### config.mk
export PLATFORM = asap7
export DESIGN_NAME = wait_state_gen_flat
export DESIGN_NICKNAME = d
export VERILOG_FILES = /design/src/rtl/wait_state_gen_if.sv /design/src/rtl/wait_state_gen.sv /design/src/flat_wrapper.sv
export SDC_FILE = /design/constraint.sdc
export NUM_CORES = 1
export LEC_CHECK = 0
export BUFFER_PORTS_ARGS = -buffer_cell BUFx2_ASAP7_75t_R
export CORE_AREA = 1 1 5.1 5.3
export CORNER = WC
export CTS_CLUSTER_SIZE = 20
export DETAILED_ROUTE_END_ITERATION = 6
export DIE_AREA = 0 0 6.1 6.3
export HOLD_SLACK_MARGIN = 5.0
export PLACE_DENSITY = 0.68
export SYNTH_ARGS = -nofsm -noshare
export SYNTH_HDL_FRONTEND = slang
export SYNTH_SLANG_ARGS = --single-unit
### constraint.sdc
# times in ps, capacitances in fF
create_clock -name clock -period 426 [get_ports clock]
set_input_delay 85.2 -clock clock [delete_from_list [all_inputs] [get_ports clock]]
set_output_delay 85.2 -clock clock [all_outputs]
set_load 2 [all_outputs]
### src/rtl/wait_state_gen_if.sv
// Bus-side signals of the wait-state generator: CPU access qualifiers,
// per-source ready/enable inputs and the synchronised ready/watchdog outputs.
interface wait_state_gen_if #(
   parameter int unsigned NUM_SRC = 3
);
   logic               INTA_N;
   logic               IO_OR_M;
   logic               IO_E;
   logic [NUM_SRC-1:0] SRC_READY;
   logic [NUM_SRC-1:0] SRC_MASK;
   logic               RDY;
   logic               TIMEOUT_ERR;

   // CPU / bus side drives the access and the ready sources
   modport master (
      output INTA_N, IO_OR_M, IO_E, SRC_READY, SRC_MASK,
      input  RDY, TIMEOUT_ERR
   );

   // Wait-state generator side
   modport slave (
      input  INTA_N, IO_OR_M, IO_E, SRC_READY, SRC_MASK,
      output RDY, TIMEOUT_ERR
   );
endinterface

### src/rtl/wait_state_gen.sv
// Wait-state generator: inserts minimum I/O / memory wait states, then holds the
// CPU until all enabled ready sources agree. Optional watchdog: WAIT_STATE_TIMEOUT_EN.
module wait_state_gen #(
   parameter int unsigned NUM_SRC  = 3,
   parameter int unsigned IO_WAIT  = 1,
   parameter int unsigned MEM_WAIT = 0,
   parameter int unsigned TIMEOUT  = 255
) (
   input  logic             clock,
   input  logic             reset,
   input  logic             cpu_clock_posedge,
   input  logic             cpu_clock_negedge,
   wait_state_gen_if.slave  bus
);
   localparam int unsigned WAIT_W = 4;
   localparam int unsigned WD_W   = 16;

   localparam logic [WAIT_W-1:0] IO_LOAD  = WAIT_W'(IO_WAIT);
   localparam logic [WAIT_W-1:0] MEM_LOAD = WAIT_W'(MEM_WAIT);

   typedef enum logic [1:0] {
      S_IDLE  = 2'd0,
      S_COUNT = 2'd1,
      S_HOLD  = 2'd2,
      S_DONE  = 2'd3
   } state_e;

   state_e            state_q, state_d;
   logic [WAIT_W-1:0] cnt_q, cnt_d;
   logic              q_q, q_d;
   logic              rdy_q, rdy_d;
   logic              err_q, err_d;

   logic [NUM_SRC-1:0] src_ok_c;
   logic               rdy_all_c;
   logic               d_cur_c;
   logic [WAIT_W-1:0]  load_c;

`ifdef WAIT_STATE_TIMEOUT_EN
   localparam logic [WD_W-1:0] WD_LIMIT = WD_W'(TIMEOUT);
   logic [WD_W-1:0] wd_q, wd_d;
`else
   logic [WD_W-1:0] unused_timeout_c;
   assign unused_timeout_c = WD_W'(TIMEOUT);
`endif

   // Masked-off sources always count as ready; an empty mask is ready
   assign src_ok_c  = bus.SRC_READY | ~bus.SRC_MASK;
   assign rdy_all_c = &src_ok_c;

   function automatic logic ready_term(input state_e st, input logic rdy_all,
                                       input logic inta_n);
      return (st == S_IDLE) || (st == S_DONE) ||
             ((st == S_HOLD) && rdy_all) || !inta_n;
   endfunction

   assign d_cur_c = ready_term(state_q, rdy_all_c, bus.INTA_N);
   assign load_c  = bus.IO_OR_M ? IO_LOAD : MEM_LOAD;

   // Next-state: posedge strobe advances FSM/Q, negedge strobe then sees the result
   always_comb begin
      state_d = state_q;
      cnt_d   = cnt_q;
      q_d     = q_q;
      rdy_d   = rdy_q;
`ifdef WAIT_STATE_TIMEOUT_EN
      wd_d    = wd_q;
      err_d   = err_q;
`endif

      if (cpu_clock_posedge) begin
         q_d = d_cur_c;
         if (!bus.IO_E) begin
            state_d = S_IDLE;
            cnt_d   = '0;
`ifdef WAIT_STATE_TIMEOUT_EN
            wd_d    = '0;
            err_d   = 1'b0;
`endif
         end else begin
            unique case (state_q)
               S_IDLE: begin
                  cnt_d   = load_c;
                  state_d = (load_c == '0) ? S_HOLD : S_COUNT;
               end
               S_COUNT: begin
                  cnt_d = cnt_q - WAIT_W'(1);
                  if (cnt_d == '0) begin
                     state_d = S_HOLD;
                  end
               end
               S_HOLD: begin
                  if (rdy_all_c) begin
                     state_d = S_DONE;
                  end
               end
               S_DONE: begin
                  state_d = S_DONE;
               end
            endcase

`ifdef WAIT_STATE_TIMEOUT_EN
            // Watchdog saturates; on expiry release the CPU immediately
            if ((state_q == S_COUNT) || (state_q == S_HOLD)) begin
               wd_d = (wd_q == '1) ? wd_q : wd_q + WD_W'(1);
               if (wd_d >= WD_LIMIT) begin
                  state_d = S_DONE;
                  cnt_d   = '0;
                  q_d     = 1'b1;
                  err_d   = 1'b1;
               end
            end
`endif
         end
      end

      if (cpu_clock_negedge) begin
         rdy_d = ready_term(state_d, rdy_all_c, bus.INTA_N) & q_d;
      end
   end

`ifndef WAIT_STATE_TIMEOUT_EN
   assign err_d = 1'b0;
   assign err_q = 1'b0;
`endif

   always_ff @(posedge clock) begin
      if (reset) begin
         state_q <= S_IDLE;
         cnt_q   <= '0;
         q_q     <= 1'b0;
         rdy_q   <= 1'b0;
`ifdef WAIT_STATE_TIMEOUT_EN
         wd_q    <= '0;
         err_q   <= 1'b0;
`endif
      end else begin
         state_q <= state_d;
         cnt_q   <= cnt_d;
         q_q     <= q_d;
         rdy_q   <= rdy_d;
`ifdef WAIT_STATE_TIMEOUT_EN
         wd_q    <= wd_d;
         err_q   <= err_d;
`endif
      end
   end

   assign bus.RDY         = rdy_q;
   assign bus.TIMEOUT_ERR = err_q;

endmodule

### src/flat_wrapper.sv
// flat-port wrapper written by rule: the top's interface ports become plain ports
module wait_state_gen_flat 
#(
   parameter int unsigned NUM_SRC  = 3,
   parameter int unsigned IO_WAIT  = 1,
   parameter int unsigned MEM_WAIT = 0,
   parameter int unsigned TIMEOUT  = 255
)
  (clock, reset, cpu_clock_posedge, cpu_clock_negedge, bus_INTA_N, bus_IO_OR_M, bus_IO_E, bus_SRC_READY, bus_SRC_MASK, bus_RDY, bus_TIMEOUT_ERR);
  wait_state_gen_if #(.NUM_SRC(NUM_SRC)) bus_i ();
  input  logic clock;
  input  logic reset;
  input  logic cpu_clock_posedge;
  input  logic cpu_clock_negedge;
  input wire logic [$bits(bus_i.INTA_N)-1:0] bus_INTA_N;
  input wire logic [$bits(bus_i.IO_OR_M)-1:0] bus_IO_OR_M;
  input wire logic [$bits(bus_i.IO_E)-1:0] bus_IO_E;
  input wire logic [$bits(bus_i.SRC_READY)-1:0] bus_SRC_READY;
  input wire logic [$bits(bus_i.SRC_MASK)-1:0] bus_SRC_MASK;
  output wire logic [$bits(bus_i.RDY)-1:0] bus_RDY;
  output wire logic [$bits(bus_i.TIMEOUT_ERR)-1:0] bus_TIMEOUT_ERR;
  assign bus_i.INTA_N = bus_INTA_N;
  assign bus_i.IO_OR_M = bus_IO_OR_M;
  assign bus_i.IO_E = bus_IO_E;
  assign bus_i.SRC_READY = bus_SRC_READY;
  assign bus_i.SRC_MASK = bus_SRC_MASK;
  assign bus_RDY = bus_i.RDY;
  assign bus_TIMEOUT_ERR = bus_i.TIMEOUT_ERR;
  wait_state_gen #(.NUM_SRC(NUM_SRC), .IO_WAIT(IO_WAIT), .MEM_WAIT(MEM_WAIT), .TIMEOUT(TIMEOUT)) u_core (.clock(clock), .reset(reset), .cpu_clock_posedge(cpu_clock_posedge), .cpu_clock_negedge(cpu_clock_negedge), .bus(bus_i));
endmodule
### asap7_excerpts/config.mk
# Excerpt of asap7/config.mk
# The design's config.mk overrides what is set with ?=.
export DONT_USE_CELLS          = *x1p*_ASAP7* *xp*_ASAP7*
export DONT_USE_CELLS          += SDF* ICG*
export IO_PLACER_H             ?= M4
export IO_PLACER_V             ?= M5
export MIN_ROUTING_LAYER       ?= M2
export MIN_CLK_ROUTING_LAYER   ?= M4
export MAX_ROUTING_LAYER       ?= M7
### asap7_excerpts/tech.lef
# Excerpt of asap7/lef/asap7_tech_1x_201209.lef
LAYER M2
  TYPE ROUTING ;
  DIRECTION HORIZONTAL ;
  WIDTH 0.018 ;
  PITCH 0.045 0.036 ;
END M2
LAYER M3
  TYPE ROUTING ;
  DIRECTION VERTICAL ;
  PITCH 0.036 ;
  WIDTH 0.018 ;
END M3
LAYER M4
  TYPE ROUTING ;
  DIRECTION HORIZONTAL ;
  PITCH 0.048 ;
  WIDTH 0.024 ;
END M4
LAYER M5
  TYPE ROUTING ;
  DIRECTION VERTICAL ;
  PITCH 0.048 ;
  WIDTH 0.024 ;
END M5
LAYER M6
  TYPE ROUTING ;
  DIRECTION HORIZONTAL ;
  PITCH 0.064 ;
  WIDTH 0.032 ;
END M6
LAYER M7
  TYPE ROUTING ;
  DIRECTION VERTICAL ;
  PITCH 0.064 ;
  WIDTH 0.032 ;
  TYPE ROUTING ;
  DIRECTION VERTICAL ;
END M7
# Excerpt of asap7/lef/asap7sc7p5t_28_R_1x_220121a.lef
SITE asap7sc7p5t
  CLASS CORE ;
  SIZE 0.054 BY 0.270 ;
END asap7sc7p5t
### asap7_excerpts/setRC.tcl
# Excerpt of asap7/setRC.tcl
# kohm/um and fF/um, for estimates until the routed wires are extracted.
set_layer_rc -layer M2 -resistance 4.62311E-02 -capacitance 1.84542E-01
set_layer_rc -layer M3 -resistance 3.63251E-02 -capacitance 1.53955E-01
set_layer_rc -layer M4 -resistance 2.03083E-02 -capacitance 1.89434E-01
set_layer_rc -layer M5 -resistance 1.93005E-02 -capacitance 1.71593E-01
set_layer_rc -layer M6 -resistance 1.18619E-02 -capacitance 1.76146E-01
set_layer_rc -layer M7 -resistance 1.25311E-02 -capacitance 1.47030E-01
set_wire_rc -signal -resistance 3.23151E-02 -capacitance 1.73323E-01
set_wire_rc -clock -resistance 5.13971E-02 -capacitance 1.44549E-01
### asap7_excerpts/cells.lib
/* An excerpt, not the whole library; the values are those that the flow read. Cells: for some kinds
   of gate, the type with the most total area after synthesis (run 1). Some cells of the worst setup
   path after synthesis (run 1) are included. Some of that path's arcs have their delay table, in
   full. Of an arc's conditions, only those that set its delay on the path are kept. The other
   tables are samples, cut to their first index points. All files have the units and conditions of
   the first. Everything else is left out. */
/* asap7/lib/NLDM/asap7sc7p5t_AO_RVT_SS_nldm_211120.lib.gz */
library (asap7sc7p5t_AO_RVT_SS_nldm_211120) {
  delay_model : table_lookup;
  capacitive_load_unit (1,ff);
  leakage_power_unit : "1pW";
  time_unit : "1ps";
  voltage_unit : "1V";
  input_threshold_pct_fall : 50;
  input_threshold_pct_rise : 50;
  nom_temperature : 100;
  nom_voltage : 0.63;
  output_threshold_pct_fall : 50;
  output_threshold_pct_rise : 50;
  slew_lower_threshold_pct_fall : 10;
  slew_lower_threshold_pct_rise : 10;
  slew_upper_threshold_pct_fall : 90;
  slew_upper_threshold_pct_rise : 90;
  operating_conditions (PVT_0P63V_100C) {
    process : 1;
    temperature : 100;
    voltage : 0.63;
  }
  lu_table_template (delay_template_7x7_x1) {
    variable_1 : input_net_transition;
    variable_2 : total_output_net_capacitance;
  }
  cell (AOI21x1_ASAP7_75t_R) {
    area : 0.11664;
    pin (Y) {
      direction : output;
      function : "(!A1 * !B) + (!A2 * !B)";
      timing () {
        related_pin : "B";
        timing_sense : negative_unate;
        timing_type : combinational;
        when : "(A1 * !A2)";
        cell_fall (delay_template_7x7_x1) {
          index_1 ("5, 10, 20, 40, 80, 160, 320");
          index_2 ("0.36, 0.72, 1.44, 2.88, 5.76, 11.52, 23.04");
          values ( \
            "7.54271, 8.94355, 11.7421, 17.096, 27.7262, 48.7609, 90.5385", \
            "9.34375, 10.7954, 13.5252, 18.9195, 29.5741, 50.6164, 92.3416", \
            "12.3471, 14.2213, 17.3243, 22.6154, 33.2502, 54.3644, 96.0555", \
            "16.5252, 19.1656, 23.3249, 30.1635, 41.1507, 62.0488, 103.577", \
            "22.3744, 25.931, 31.9735, 41.4654, 55.6346, 77.4629, 118.696", \
            "30.7902, 35.6054, 43.9406, 56.9606, 76.8699, 106.009, 150.045", \
            "42.9402, 49.5255, 60.7004, 78.4038, 106.171, 147.247, 206.729" \
          );
        }
      }
    }
    pin (A1) {
      direction : input;
      capacitance : 1.02945;
    }
    pin (A2) {
      direction : input;
      capacitance : 0.885352;
    }
    pin (B) {
      direction : input;
      capacitance : 1.06635;
    }
  }
}
/* asap7/lib/NLDM/asap7sc7p5t_INVBUF_RVT_SS_nldm_220122.lib.gz */
library (asap7sc7p5t_INVBUF_RVT_SS_nldm_211120) {
  lu_table_template (delay_template_7x7_x1) {
    variable_1 : input_net_transition;
    variable_2 : total_output_net_capacitance;
  }
  cell (BUFx3_ASAP7_75t_R) {
    area : 0.08748;
    pin (Y) {
      direction : output;
      function : "A";
      timing () {
        related_pin : "A";
        timing_sense : positive_unate;
        timing_type : combinational;
        cell_fall (delay_template_7x7_x1) {
          index_1 ("5, 10, 20, 40, 80, 160, 320");
          index_2 ("1.44, 2.88, 5.76, 11.52, 23.04, 46.08, 92.16");
          values ( \
            "24.8193, 28.1881, 33.8516, 43.8214, 62.7618, 100.097, 174.548", \
            "26.432, 29.8185, 35.4588, 45.4512, 64.3912, 101.754, 176.216", \
            "30.0864, 33.4763, 39.1304, 49.1311, 68.0859, 105.434, 179.877", \
            "37.0392, 40.4033, 46.0787, 56.0753, 74.8951, 112.239, 186.67", \
            "47.6339, 51.3206, 57.2445, 67.4644, 86.3942, 123.388, 197.774", \
            "61.529, 65.5229, 72.0153, 82.5057, 101.724, 138.992, 212.794", \
            "79.2514, 83.8899, 91.0093, 102.165, 121.673, 158.937, 233.361" \
          );
        }
      }
    }
    pin (A) {
      direction : input;
      capacitance : 0.587707;
    }
  }
  cell (INVx1_ASAP7_75t_R) {
    area : 0.04374;
    leakage_power () {
      value : 707.158;
    }
    pin (Y) {
      direction : output;
      function : "!A";
    }
    pin (A) {
      direction : input;
      capacitance : 0.578766;
    }
  }
}
/* asap7/lib/NLDM/asap7sc7p5t_OA_RVT_SS_nldm_211120.lib.gz */
library (asap7sc7p5t_OA_RVT_SS_nldm_211120) {
  cell (OA21x2_ASAP7_75t_R) {
    area : 0.10206;
    leakage_power () {
      value : 2495.68;
    }
    pin (Y) {
      direction : output;
      function : "(A1 * B) + (A2 * B)";
    }
    pin (A1) {
      direction : input;
      capacitance : 0.513005;
    }
    pin (A2) {
      direction : input;
      capacitance : 0.542924;
    }
    pin (B) {
      direction : input;
      capacitance : 0.531608;
    }
  }
}
/* asap7/lib/NLDM/asap7sc7p5t_SEQ_RVT_SS_nldm_220123.lib */
library (asap7sc7p5t_SEQ_RVT_SS_nldm_220123) {
  power_lut_template (passive_power_template_7x1) {
    variable_1 : input_transition_time;
  }
  cell (DFFHQNx1_ASAP7_75t_R) {
    area : 0.2916;
    leakage_power () {
      value : 3148.24;
    }
    pin (QN) {
      direction : output;
      function : "IQN";
    }
    pin (CLK) {
      direction : input;
      capacitance : 0.446638;
      internal_power () {
        when : "(!D * !QN)";
        fall_power (passive_power_template_7x1) {
          index_1 ("5, 10");
          values ( \
            "0.451302, 0.449199" \
          );
        }
      }
    }
    pin (D) {
      direction : input;
      capacitance : 0.524726;
    }
    ff (IQN,IQNN) {
      clocked_on : "CLK";
      next_state : "!D";
    }
  }
}
/* asap7/lib/NLDM/asap7sc7p5t_SIMPLE_RVT_SS_nldm_211120.lib.gz */
library (asap7sc7p5t_SIMPLE_RVT_SS_nldm_211120) {
  cell (AND2x2_ASAP7_75t_R) {
    area : 0.08748;
    leakage_power () {
      value : 2258.46;
    }
    pin (Y) {
      direction : output;
      function : "(A * B)";
    }
    pin (A) {
      direction : input;
      capacitance : 0.447496;
    }
    pin (B) {
      direction : input;
      capacitance : 0.490388;
    }
  }
}
; ---- The excerpt's cells in the synthesized netlist (run 1)
[synth_cell_usage]
columns = lib_cell, n, total_area_um2
row1 = DFFHQNx1, 8, 2.333
row2 = OA21x2, 6, 0.612
row3 = INVx1, 13, 0.569
row4 = AND2x2, 5, 0.437
row5 = AOI21x1, 3, 0.350
row6 = BUFx3, 2, 0.175
row7 = types not in the excerpt (17), 28, 3.120
row8 = total, 65, 7.596

; ---- Worst setup path after synthesis (run 1), arc by arc
; OpenSTA, ideal clock, no wires.
[synth_path_start]
path_type = input to register
input_arrival_ps = 85.2
[synth_arcs]
columns = lib_cell, arc, edges, in_slew_ps, fanout, output_load_fF, cell_delay_ps
row1 = BUFx3, A -> Y, fall -> fall, 0.0, 9, 5.79, 32.3
row2 = NAND2x1, B -> Y, fall -> rise, 26.5, 2, 0.99, 21.4
row3 = OA21x2, B -> Y, rise -> rise, 24.5, 1, 1.07, 34.8
row4 = AOI21x1, B -> Y, rise -> fall, 17.1, 3, 1.99, 18.3
row5 = OR5x1, C -> Y, fall -> fall, 31.2, 1, 0.53, 70.1
row6 = OA21x2, B -> Y, fall -> fall, 24.0, 1, 0.43, 28.6
row7 = AO32x1, A3 -> Y, fall -> fall, 13.0, 1, 0.59, 45.7
row8 = BUFx3, A -> Y, fall -> fall, 17.4, 1, 0.52, 27.0
[synth_capture]
arrival_ps = 363.4
t_required_ps = 417.8
setup_slack_ps = 54.4

==> flow_summary_export.csv, run 1 <==
group,metric,value,unit
outcome,status,"finished, final reports clean",
hold_path,min_path_cells,2,
global_routing,track_usage,4.56,%
cts,numCtsBuffers,3,
logic_synthesis,yosys.area.top_type,"DFFHQNx1",
routing,wl,125,um
logic_synthesis,ys_types,23,
place,gp_congestion,0.464,
power_and_ir_drop,p_comb_share,24.3,%
critical_path,reg2reg_to,"u_core.bus.RDY",
sta,period_share,85.3,%
logic_synthesis,syn_nets,78,
hold_path,min_from,"reset",
cts,cts-htree-levels,1,
critical_path,r2r_start,"u_core.cnt_q[2]",
finish,post-route-util,56.8,%
finish,nets,92,
floorplan,core,16.4,um^2
logic_synthesis,synth_most_common_cell,"INVx1",
cts,cts.reportedPaths.clkPinSlew,23,ps
cts,clock_tree.root_cell,"BUFx2",
finish,synthToLayoutAreaGrowth,22.7,%
power_and_ir_drop,vdd_drop_max,1.01,mV
critical_path,ff2ff_path_depth,6,
global_routing,grt_pass1_wl,223,um
cts,cts_setup_buffers,0,
power_and_ir_drop,cellPowerDensity,4430,mW/mm^2
sta,finalSetupTns,0,ps
routing,routed_via_density,5.26,
routing,drt_iter0_markers,15,
critical_path,critPathCaptureType,"register",
sta,finalSetupViolations,0,
sta,hold_violations,0,
cts,clk_latency,54,ps
critical_path,crit_arrival,411,ps
power_and_ir_drop,p_sw,0.0108,mW
cts,postCtsHoldBufs,0,
logic_synthesis,synth_common_cells,"INVx1, DFFHQNx1, OA21x2",
finish,drive_above_1_share,44.2,%
global_routing,grt_max_degree,10,
sta,rsz0062_at_grt,"no",
logic_synthesis,async_reset_ff_share,0,%
critical_path,path_class,"register to register",
sta,worst_pin_slew,104,ps
cts,cts_tree,"done",
sta,max_freq,2750,MHz
finish,diodes,0,
floorplan,die_w,6.10,um
hold_path,hold_path_end,"u_core.q_q",
routing,ant_nets,0,
power_and_ir_drop,p_clk_share,26.5,%
cts,cts_resized,0,
cts,clockBufferDepth,2,
power_and_ir_drop,seqPwrFrac,49.2,%
power_and_ir_drop,sw_frac_of_total,26.2,%
cts,clock_sinks,8,
logic_synthesis,yosysSeqAreaShare,30.7,%
finish,final_cell_area,9.32,um^2
floorplan,die-area,38.4,um^2
critical_path,start_kind,"register",
place,io_buffer_count,13,
power_and_ir_drop,cell_internal_pwr,0.0304,mW
finish,fillers,101,
floorplan,chipHeight,6.30,um
critical_path,crit_required,473,ps
floorplan,pin_count,15,
sta,slew_violations,0,
sta,finalWorstPathRequiredPeriod,364,ps
power_and_ir_drop,p_leak,99.1,nW
sta,fin_worst_skew,3.32,ps
routing,first_pass_iters,2,
routing,wl_per_cell,1.17,um
logic_synthesis,synth.cell_area,7.60,um^2
global_routing,first_global_vias,587,
logic_synthesis,synth.area.top_cells,"DFFHQNx1, OA21x2, INVx1",
global_routing,grt_overflow_total,0,
routing,drc,0,
hold_path,hold_class,"primary input to register",
logic_synthesis,syn_avg_cell_area,0.117,um^2
logic_synthesis,synth_top_area_share,30.7,%
place,postPlaceCellArea,9.10,um^2
floorplan,num_rows,15,
logic_synthesis,yosysWarnings,1,
critical_path,r2r_slack,62,ps
floorplan,start_util,46.3,%
critical_path,critPathMaxFanout,3,
run,drv_cap,0,
routing,num_vias,563,
logic_synthesis,synthFlopType,"DFFHQNx1",
power_and_ir_drop,totalPowerFinal,0.0413,mW
place,dpl.hpwl,103,um
logic_synthesis,ys_seq_elements,8,
logic_synthesis,synthCells,65,
sta,timing.slew.headroom,67.4,%
## power groups by stage
stage | Clock [mW] | Sequential (mW) | Combinational (mW)
2_1_floorplan | 0 | 0.0206 | 0.00825
3_3_place_gp | 0 | 0.0209 | 0.00994
3_5_place_dp | 0 | 0.0209 | 0.00998
4_1_cts | 0.0112 | 0.0203 | 0.0101
5_1_grt | 0.0118 | 0.0204 | 0.0105
6_report | 0.0109 | 0.0203 | 0.0100
## stage by stage
step | instances | hold slack, ps | setup slack, ps
after floorplan | 65 | 79.6 | 54.4
after global placement | 104 | 84.1 | 56.1
after detailed placement | 104 | 84.1 | 54.4
after CTS | 107 | 55.4 | 65.3
after global routing | 107 | 53.1 | 52.5
final | 107 | 54.7 | 62.4
## how the worst max path moves through the flow
stage                     end  depth (start not counted)              start
2_1_floorplan  u_core.bus.RDY                          8  cpu_clock_posedge
3_3_place_gp   u_core.bus.RDY                          7   bus_SRC_READY[1]
3_5_place_dp   u_core.bus.RDY                          7   bus_SRC_READY[1]
4_1_cts        u_core.bus.RDY                          6    u_core.cnt_q[2]
5_1_grt        u_core.bus.RDY                          6  u_core.state_q[0]
6_report       u_core.bus.RDY                          6    u_core.cnt_q[2]
## cell families after synthesis
group | Yosys count | share of synthesized area (%)
buf+inv | 17 | 11.7
xor+xnor | 2 | 4.22
flops | 8 | 30.7
simple gates | 20 | 26.7
other cells | 1 | 0.576
compound gates | 17 | 26.1
## routing by layer
layer | up-vias | GRT usage (%) | routed length [um] | share of wire (%)
M2 | 282 | 8.99 | 46 | 37
M1 | 238 | - | - | -
M3 | 28 | 7.81 | 56 | 45
M6 | 0 | 0 | 0 | 0
M4 | 15 | 1.95 | 10 | 8.0
M7 | - | 0 | 0 | 0
M5 | 0 | 3.92 | 12 | 9.6
## area by class of cell
cell class / count / area (um^2) / area share, %
clock buffer: 3 / 0.219 / 2.35
sequential: 8 / 2.33 / 25.0
multi-input combinational: 39 / 4.33 / 46.5
timing repair buffer: 13 / 0.948 / 10.2
tap: 30 / 0.875 / 9.39
inverter: 13 / 0.569 / 6.10
tie: 1 / 0.0437 / 0.469
## sequential cells by signal, indices dropped and copies added (netlist names)
name            flops
u_core.cnt_q        4
u_core.state_q      2
u_core.bus.RDY      1
u_core.q_q          1
## worst max-delay path, cell delays in order (launching register included)
cell	delay [ps]
DFFHQNx1	96
NAND2x1	29
OR4x1	42
NOR3x1	37
OR5x1	76
OA21x2	29
AO32x1	47
## layout by cell type (no fill, tap or decap), types with 2 or more instances in the layout
cell,instances
AND2x2,5
AND3x1,3
AO21x1,2
AOI21x1,3
BUFx2,16
DFFHQNx1,8
INVx1,13
NAND2x1,3
NOR2x1,3
NOR3x1,2
OA211x2,2
OA21x2,6
XNOR2x2,2
Power figures use the tool's default switching activity.
==> run 2, diff against run 1 <==
--- a/config.mk
+++ b/config.mk
@@ -6,13 +6,13 @@
 export NUM_CORES = 1
 export LEC_CHECK = 0
 export BUFFER_PORTS_ARGS = -buffer_cell BUFx2_ASAP7_75t_R
-export CORE_AREA = 1 1 5.1 5.3
+export CORE_MARGIN = 1
+export CORE_UTILIZATION = 25
 export CORNER = WC
 export CTS_CLUSTER_SIZE = 20
 export DETAILED_ROUTE_END_ITERATION = 6
-export DIE_AREA = 0 0 6.1 6.3
 export HOLD_SLACK_MARGIN = 5.0
-export PLACE_DENSITY = 0.68
+export PLACE_DENSITY = 0.41
 export SYNTH_ARGS = -nofsm -noshare
 export SYNTH_HDL_FRONTEND = slang
 export SYNTH_SLANG_ARGS = --single-unit
==> flow_summary_export.csv, run 2 (synthesis gave the netlist of run 1 again) <==
group,metric,value,unit
floorplan,start_util,25.8,%
place,postPlaceCellArea,9.39,um^2
hold_path,min_path_cells,2,
global_routing,grt_overflow_total,0,
critical_path,r2r_slack,66,ps
hold_path,hold_path_end,"u_core.q_q",
global_routing,grt_max_degree,10,
global_routing,track_usage,3.20,%
routing,drt_iter0_markers,2,
sta,finalSetupTns,0,ps
sta,rsz0062_at_grt,"no",
power_and_ir_drop,sw_frac_of_total,26.2,%
power_and_ir_drop,p_clk_share,26.8,%
power_and_ir_drop,vdd_drop_max,2.37,mV
critical_path,cp_cell_sequence,"INVx1 > OA21x2 > AOI21x1 > OR5x1 > OA21x2 > AO32x1",
finish,synthToLayoutAreaGrowth,26.5,%
power_and_ir_drop,cellPowerDensity,4300,mW/mm^2
power_and_ir_drop,seqPwrFrac,49.3,%
power_and_ir_drop,p_leak,99.1,nW
global_routing,first_global_vias,548,
floorplan,chipHeight,7.51,um
routing,num_vias,548,
critical_path,reg2reg_to,"u_core.bus.RDY",
cts,cts_resized,0,
cts,cts_tree,"done",
critical_path,r2r_start,"u_core.state_q[0]",
floorplan,die-area,56.4,um^2
sta,slew_violations,0,
floorplan,pin_count,15,
sta,max_freq,2780,MHz
finish,final_cell_area,9.61,um^2
finish,final_cell_mix,"BUFx2, INVx1, DFFHQNx1",
finish,top_register,"u_core.cnt_q",
hold_path,hold_class,"primary input to register",
sta,worst_pin_slew,107,ps
sta,timing.slew.headroom,66.5,%
floorplan,num_rows,20,
finish,instances_no_fill,117,
critical_path,worst_path_most_repeated_cell,"OA21x2",
cts,clk_latency,54,ps
routing,ant_nets,0,
finish,layout_commonest_cell,"BUFx2",
sta,finalWorstPathRequiredPeriod,360,ps
finish,fillers,167,
floorplan,die_w,7.51,um
cts,cts-htree-levels,1,
floorplan,core,29.5,um^2
critical_path,critPathMaxFanout,7,
cts,cts.reportedPaths.clkPinSlew,22,ps
cts,clock_tree.root_cell,"BUFx2",
place,dpl.hpwl,106,um
hold_path,min_from,"reset",
place,dp_cells,114,
place,io_buffer_count,13,
sta,finalSetupViolations,0,
place,gp_congestion,0.483,
global_routing,grt_pass1_wl,226,um
cts,postCtsHoldBufs,0,
finish,drive_above_1_share,44.2,%
routing,wl_per_cell,1.07,um
critical_path,cpMaxStageDelayCell,"DFFHQNx1",
routing,first_pass_iters,2,
routing,routed_via_density,4.68,
power_and_ir_drop,cell_internal_pwr,0.0304,mW
critical_path,critPathCaptureType,"register",
routing,wl,125,um
routing,drc,0,
critical_path,path_class,"register to register",
critical_path,start_kind,"register",
sta,hold_violations,0,
power_and_ir_drop,p_sw,0.0108,mW
critical_path,ff2ff_path_depth,6,
finish,diodes,0,
cts,numCtsBuffers,3,
finish,largest_reg_flops,4,
run,drv_cap,0,
critical_path,slowest_delay,109,ps
cts,clock_sinks,8,
sta,fin_worst_skew,2.82,ps
sta,period_share,84.5,%
finish,nets,92,
power_and_ir_drop,p_comb_share,23.9,%
finish,reg.largest.list,"u_core.cnt_q (4), u_core.state_q (2)",
critical_path,crit_required,477,ps
outcome,status,"finished, final reports clean",
critical_path,crit_arrival,411,ps
cts,cts_setup_buffers,0,
cts,clockBufferDepth,2,
[run 2: cell counts in the layout (fill, tap and decap cells not counted)]
Identical to the previous run, type by type.
[run 2: worst max-delay path by stage]
stage,startpoint,endpoint,slack [ps],cells past startpoint
floorplan,cpu_clock_posedge,u_core.bus.RDY,54,8
global placement,bus_SRC_READY[1],u_core.bus.RDY,55,7
detailed placement,bus_SRC_READY[1],u_core.bus.RDY,56,7
CTS,u_core.state_q[0],u_core.bus.RDY,63,6
global route,u_core.state_q[0],u_core.bus.RDY,50,6
finish,u_core.state_q[0],u_core.bus.RDY,66,6
[run 2: area by class of cell]
cell class              instances  area [um^2]  share of cell area (%)
multi-input cells              39         4.33                    45.1
tie cells                       1       0.0437                   0.455
clock buffers                   3        0.219                    2.28
flip-flops and latches          8         2.33                    24.3
repair buffers                 13        0.948                    9.86
well taps                      40         1.17                    12.1
inverters                      13        0.569                    5.92
[run 2: critical path, delay by kind of cell (launching register included)]
family	cells	cell delay [ps]
AOI/OAI and AO/OA	4	137
buffers and inverters	1	37
DFF	1	109
and+or+nand+nor	1	72
[run 2: metrics by stage]
stage               power, mW  hold WS, ps  setup WS [ps]  util [%]
CTS                    0.0417         53.3           63.0      32.6
global placement       0.0310         88.7           55.3      31.9
finish                 0.0413         53.9           66.0      32.6
detailed placement     0.0308         83.7           56.4      31.9
floorplan              0.0288         79.6           54.4         -
global route           0.0430         53.0           50.1      32.6
[run 2: routing by layer]
layer | part of all wire (%) | track usage (%) | wire (um) | up-vias
M1 | - | - | - | 238
M2 | 44 | 7.09 | 55 | 273
M3 | 42 | 5.08 | 52 | 27
M4 | 8.0 | 1.22 | 10 | 10
M5 | 6.4 | 2.64 | 8 | 0
M6 | 0 | 0 | 0 | 0
M7 | 0 | 0 | 0 | -
[run 2: power by group through the flow]
stage          clock network, mW  logic, mW  registers (mW)
6_report                  0.0111    0.00986          0.0204
5_1_grt                   0.0121     0.0104          0.0205
4_1_cts                   0.0114    0.00995          0.0204
3_5_place_dp                   0    0.00995          0.0209
3_3_place_gp                   0     0.0100          0.0209
2_1_floorplan                  0    0.00825          0.0206
==> run 3, diff against run 2 <==
--- a/config.mk
+++ b/config.mk
@@ -5,6 +5,7 @@
 export SDC_FILE = /design/constraint.sdc
 export NUM_CORES = 1
 export LEC_CHECK = 0
+export ABC_AREA = 1
 export BUFFER_PORTS_ARGS = -buffer_cell BUFx2_ASAP7_75t_R
 export CORE_MARGIN = 1
 export CORE_UTILIZATION = 25
==> constraint.sdc (replaced) <==
# times in ps, capacitances in fF
create_clock -name clock -period 340 [get_ports clock]
set_input_delay 68 -clock clock [delete_from_list [all_inputs] [get_ports clock]]
set_output_delay 68 -clock clock [all_outputs]
set_load 2 [all_outputs]
==> flow_summary_export.csv, run 3 <==
group,metric,value,unit
floorplan,die_w,7.96,um
cts,cts_resized,0,
floorplan,start_util,26.6,%
sta,finalWorstPathRequiredPeriod,328,ps
floorplan,die-area,63.3,um^2
sta,hold_violations,0,
power_and_ir_drop,cellPowerDensity,4710,mW/mm^2
place,io_buffer_count,13,
cts,clock_tree.root_cell,"BUFx2",
place,gp_congestion,0.466,
logic_synthesis,synth.cell_area,8.88,um^2
run,drv_cap,0,
sta,fin_worst_skew,2.69,ps
routing,wl,153,um
finish,diodes,0,
routing,drt_iter0_markers,0,
logic_synthesis,yosysSeqAreaShare,26.3,%
global_routing,first_global_vias,741,
cts,clk_latency,55,ps
critical_path,cpMaxStageDelayCell,"DFFHQNx1",
floorplan,num_rows,21,
sta,timing.slew.headroom,79.9,%
critical_path,crit_arrival,364,ps
power_and_ir_drop,sw_frac_of_total,31.0,%
hold_path,hold_class,"primary input to register",
logic_synthesis,synth_most_common_cell,"NAND2x1",
power_and_ir_drop,vdd_drop_max,1.48,mV
floorplan,chipHeight,7.96,um
critical_path,critPathMaxFanout,5,
critical_path,cp_cell_sequence,"BUFx6f > NAND2x2 > OA21x2 > OAI21x1 > AND2x4 > INVx2 > AND2x4 > OAI21x1 > AOI21x1",
finish,reg.largest.list,"u_core.cnt_q (4), u_core.state_q (2)",
floorplan,core,33.4,um^2
critical_path,start_kind,"register",
logic_synthesis,ys_seq_elements,8,
cts,clockBufferDepth,2,
critical_path,crit_required,377,ps
power_and_ir_drop,p_leak,140,nW
sta,max_freq,3050,MHz
sta,rsz0062_at_grt,"no",
critical_path,worstSetupStartpoint,"u_core.state_q[1]",
routing,wl_per_cell,1.03,um
finish,largest_reg_flops,4,
sta,whs,39.3,ps
global_routing,grt_overflow_total,0,
outcome,status,"finished, final reports clean",
finish,synthToLayoutAreaGrowth,37.8,%
logic_synthesis,synth.area.top_cells,"DFFHQNx1, NAND2x1, AOI21x1",
critical_path,r2r_slack,12,ps
logic_synthesis,ys_types,22,
power_and_ir_drop,p_sw,0.0179,mW
finish,nets,122,
cts,cts-htree-levels,1,
critical_path,ff2ff_path_depth,9,
logic_synthesis,syn_nets,93,
routing,routed_via_density,4.50,
sta,worst_pin_slew,64.3,ps
finish,top_register,"u_core.cnt_q",
routing,ant_nets,0,
global_routing,track_usage,3.60,%
logic_synthesis,yosys.area.top_type,"DFFHQNx1",
critical_path,critPathCaptureType,"register",
sta,finalSetupViolations,0,
routing,num_vias,671,
critical_path,crit_end,"u_core.bus.RDY",
critical_path,r2r_start,"u_core.state_q[1]",
cts,cts_tree,"done",
routing,first_pass_iters,1,
global_routing,grt_max_degree,6,
cts,numCtsBuffers,3,
floorplan,pin_count,15,
finish,drive_above_1_share,44.9,%
sta,period_share,96.4,%
finish,final_cell_mix,"BUFx2, NAND2x1, INVx1",
finish,layout_commonest_cell,"BUFx2",
cts,clock_sinks,8,
logic_synthesis,synthCells,80,
logic_synthesis,yosysWarnings,1,
critical_path,reg2reg_to,"u_core.bus.RDY",
logic_synthesis,async_reset_ff_share,0,%
sta,slew_violations,0,
logic_synthesis,synthFlopType,"DFFHQNx1",
logic_synthesis,synth_top_area_share,26.3,%
power_and_ir_drop,p_comb_share,32.7,%
routing,drc,0,
power_and_ir_drop,seqPwrFrac,42.7,%
global_routing,grt_pass1_wl,273,um
logic_synthesis,syn_avg_cell_area,0.111,um^2
cts,cts.reportedPaths.clkPinSlew,24,ps
place,dpl.hpwl,133,um
sta,fin_ws,12.4,ps
power_and_ir_drop,p_clk_share,24.6,%
critical_path,path_class,"register to register",
sta,finalSetupTns,0,ps
place,dp_slack,7.97,ps
critical_path,slowest_delay,81,ps
power_and_ir_drop,cell_internal_pwr,0.0396,mW
logic_synthesis,synth_common_cells,"NAND2x1, INVx1, DFFHQNx1",
[run 3: cell count changes after synthesis, moves of 3 or more]
| cell | before | now |
|---|---|---|
| AND3x1 | 3 | 0 |
| AOI21x1 | 3 | 6 |
| INVx2 | 0 | 5 |
| NAND2x1 | 3 | 15 |
| OA21x2 | 6 | 3 |
| OAI21x1 | 0 | 6 |
[run 3: logic make-up after synthesis]
| logic type | count (synthesis) | synth area share (%) |
|---|---|---|
| other cells | 1 | 0.493 |
| simple gates | 30 | 33.8 |
| compound gates | 21 | 27.9 |
| buf+inv | 20 | 11.5 |
| flops | 8 | 26.3 |
[run 3: cell type report]
cell class | instances | area, um^2
clock buffer | 3 | 0.219
fill | 190 | 21.1
inverter | 19 | 0.948
multi-input combinational | 51 | 5.54
sequential | 8 | 2.33
tap | 42 | 1.22
tie | 1 | 0.0437
timing repair buffer | 25 | 1.92
[run 3: critical path: cells and delay by family (launching register included)]
family | cells | cell delay [ps]
AOI/OAI and AO/OA | 4 | 96
and+or+nand+nor | 3 | 84
DFF | 1 | 81
buffers and inverters | 2 | 48
[run 3: power by group through the flow]
stage | Sequential [mW] | Clock, mW | Combinational, mW
4_1_cts | 0.0246 | 0.0146 | 0.0188
6_report | 0.0246 | 0.0142 | 0.0189
3_5_place_dp | 0.0253 | 0 | 0.0187
5_1_grt | 0.0246 | 0.0150 | 0.0201
2_1_floorplan | 0.0259 | 0 | 0.0124
3_3_place_gp | 0.0253 | 0 | 0.0189
[run 3: stage by stage]
stage	instance area (um^2)	std cells	power [mW]	util (%)
final	12.2	149	0.0576	36.7
after global routing	12.2	149	0.0597	36.7
after CTS	12.1	148	0.0580	36.4
after detailed placement	11.9	145	0.0441	35.7
after global placement	11.9	145	0.0442	35.7
after floorplan	8.94	80	0.0382	-
[run 3: what timing repair did]
item,4_1_cts,5_1_grt
endpoints found under the setup margin,0,1
hold buffers,0,0
setup buffers,0,1
[run 3: how the worst min path moves through the flow]
stage                    start  slack [ps]               to  cells past startpoint
floorplan                reset          59   u_core.bus.RDY                      1
global placement    u_core.q_q          90       u_core.q_q                      1
detailed placement  u_core.q_q          91       u_core.q_q                      1
CTS                      reset          39   u_core.bus.RDY                      2
global route             reset          42  u_core.cnt_q[0]                      2
finish                   reset          39   u_core.bus.RDY                      2
[run 3: metal layers]
metal	wire [um]	part of all wire (%)	up-vias	global-route usage (%)
M3	69	45	19	6.78
M6	0	0	0	0
M2	64	42	339	7.03
M4	7	4.6	12	1.30
M1	-	-	301	-
M7	0	0	-	0
M5	12	7.8	0	2.69
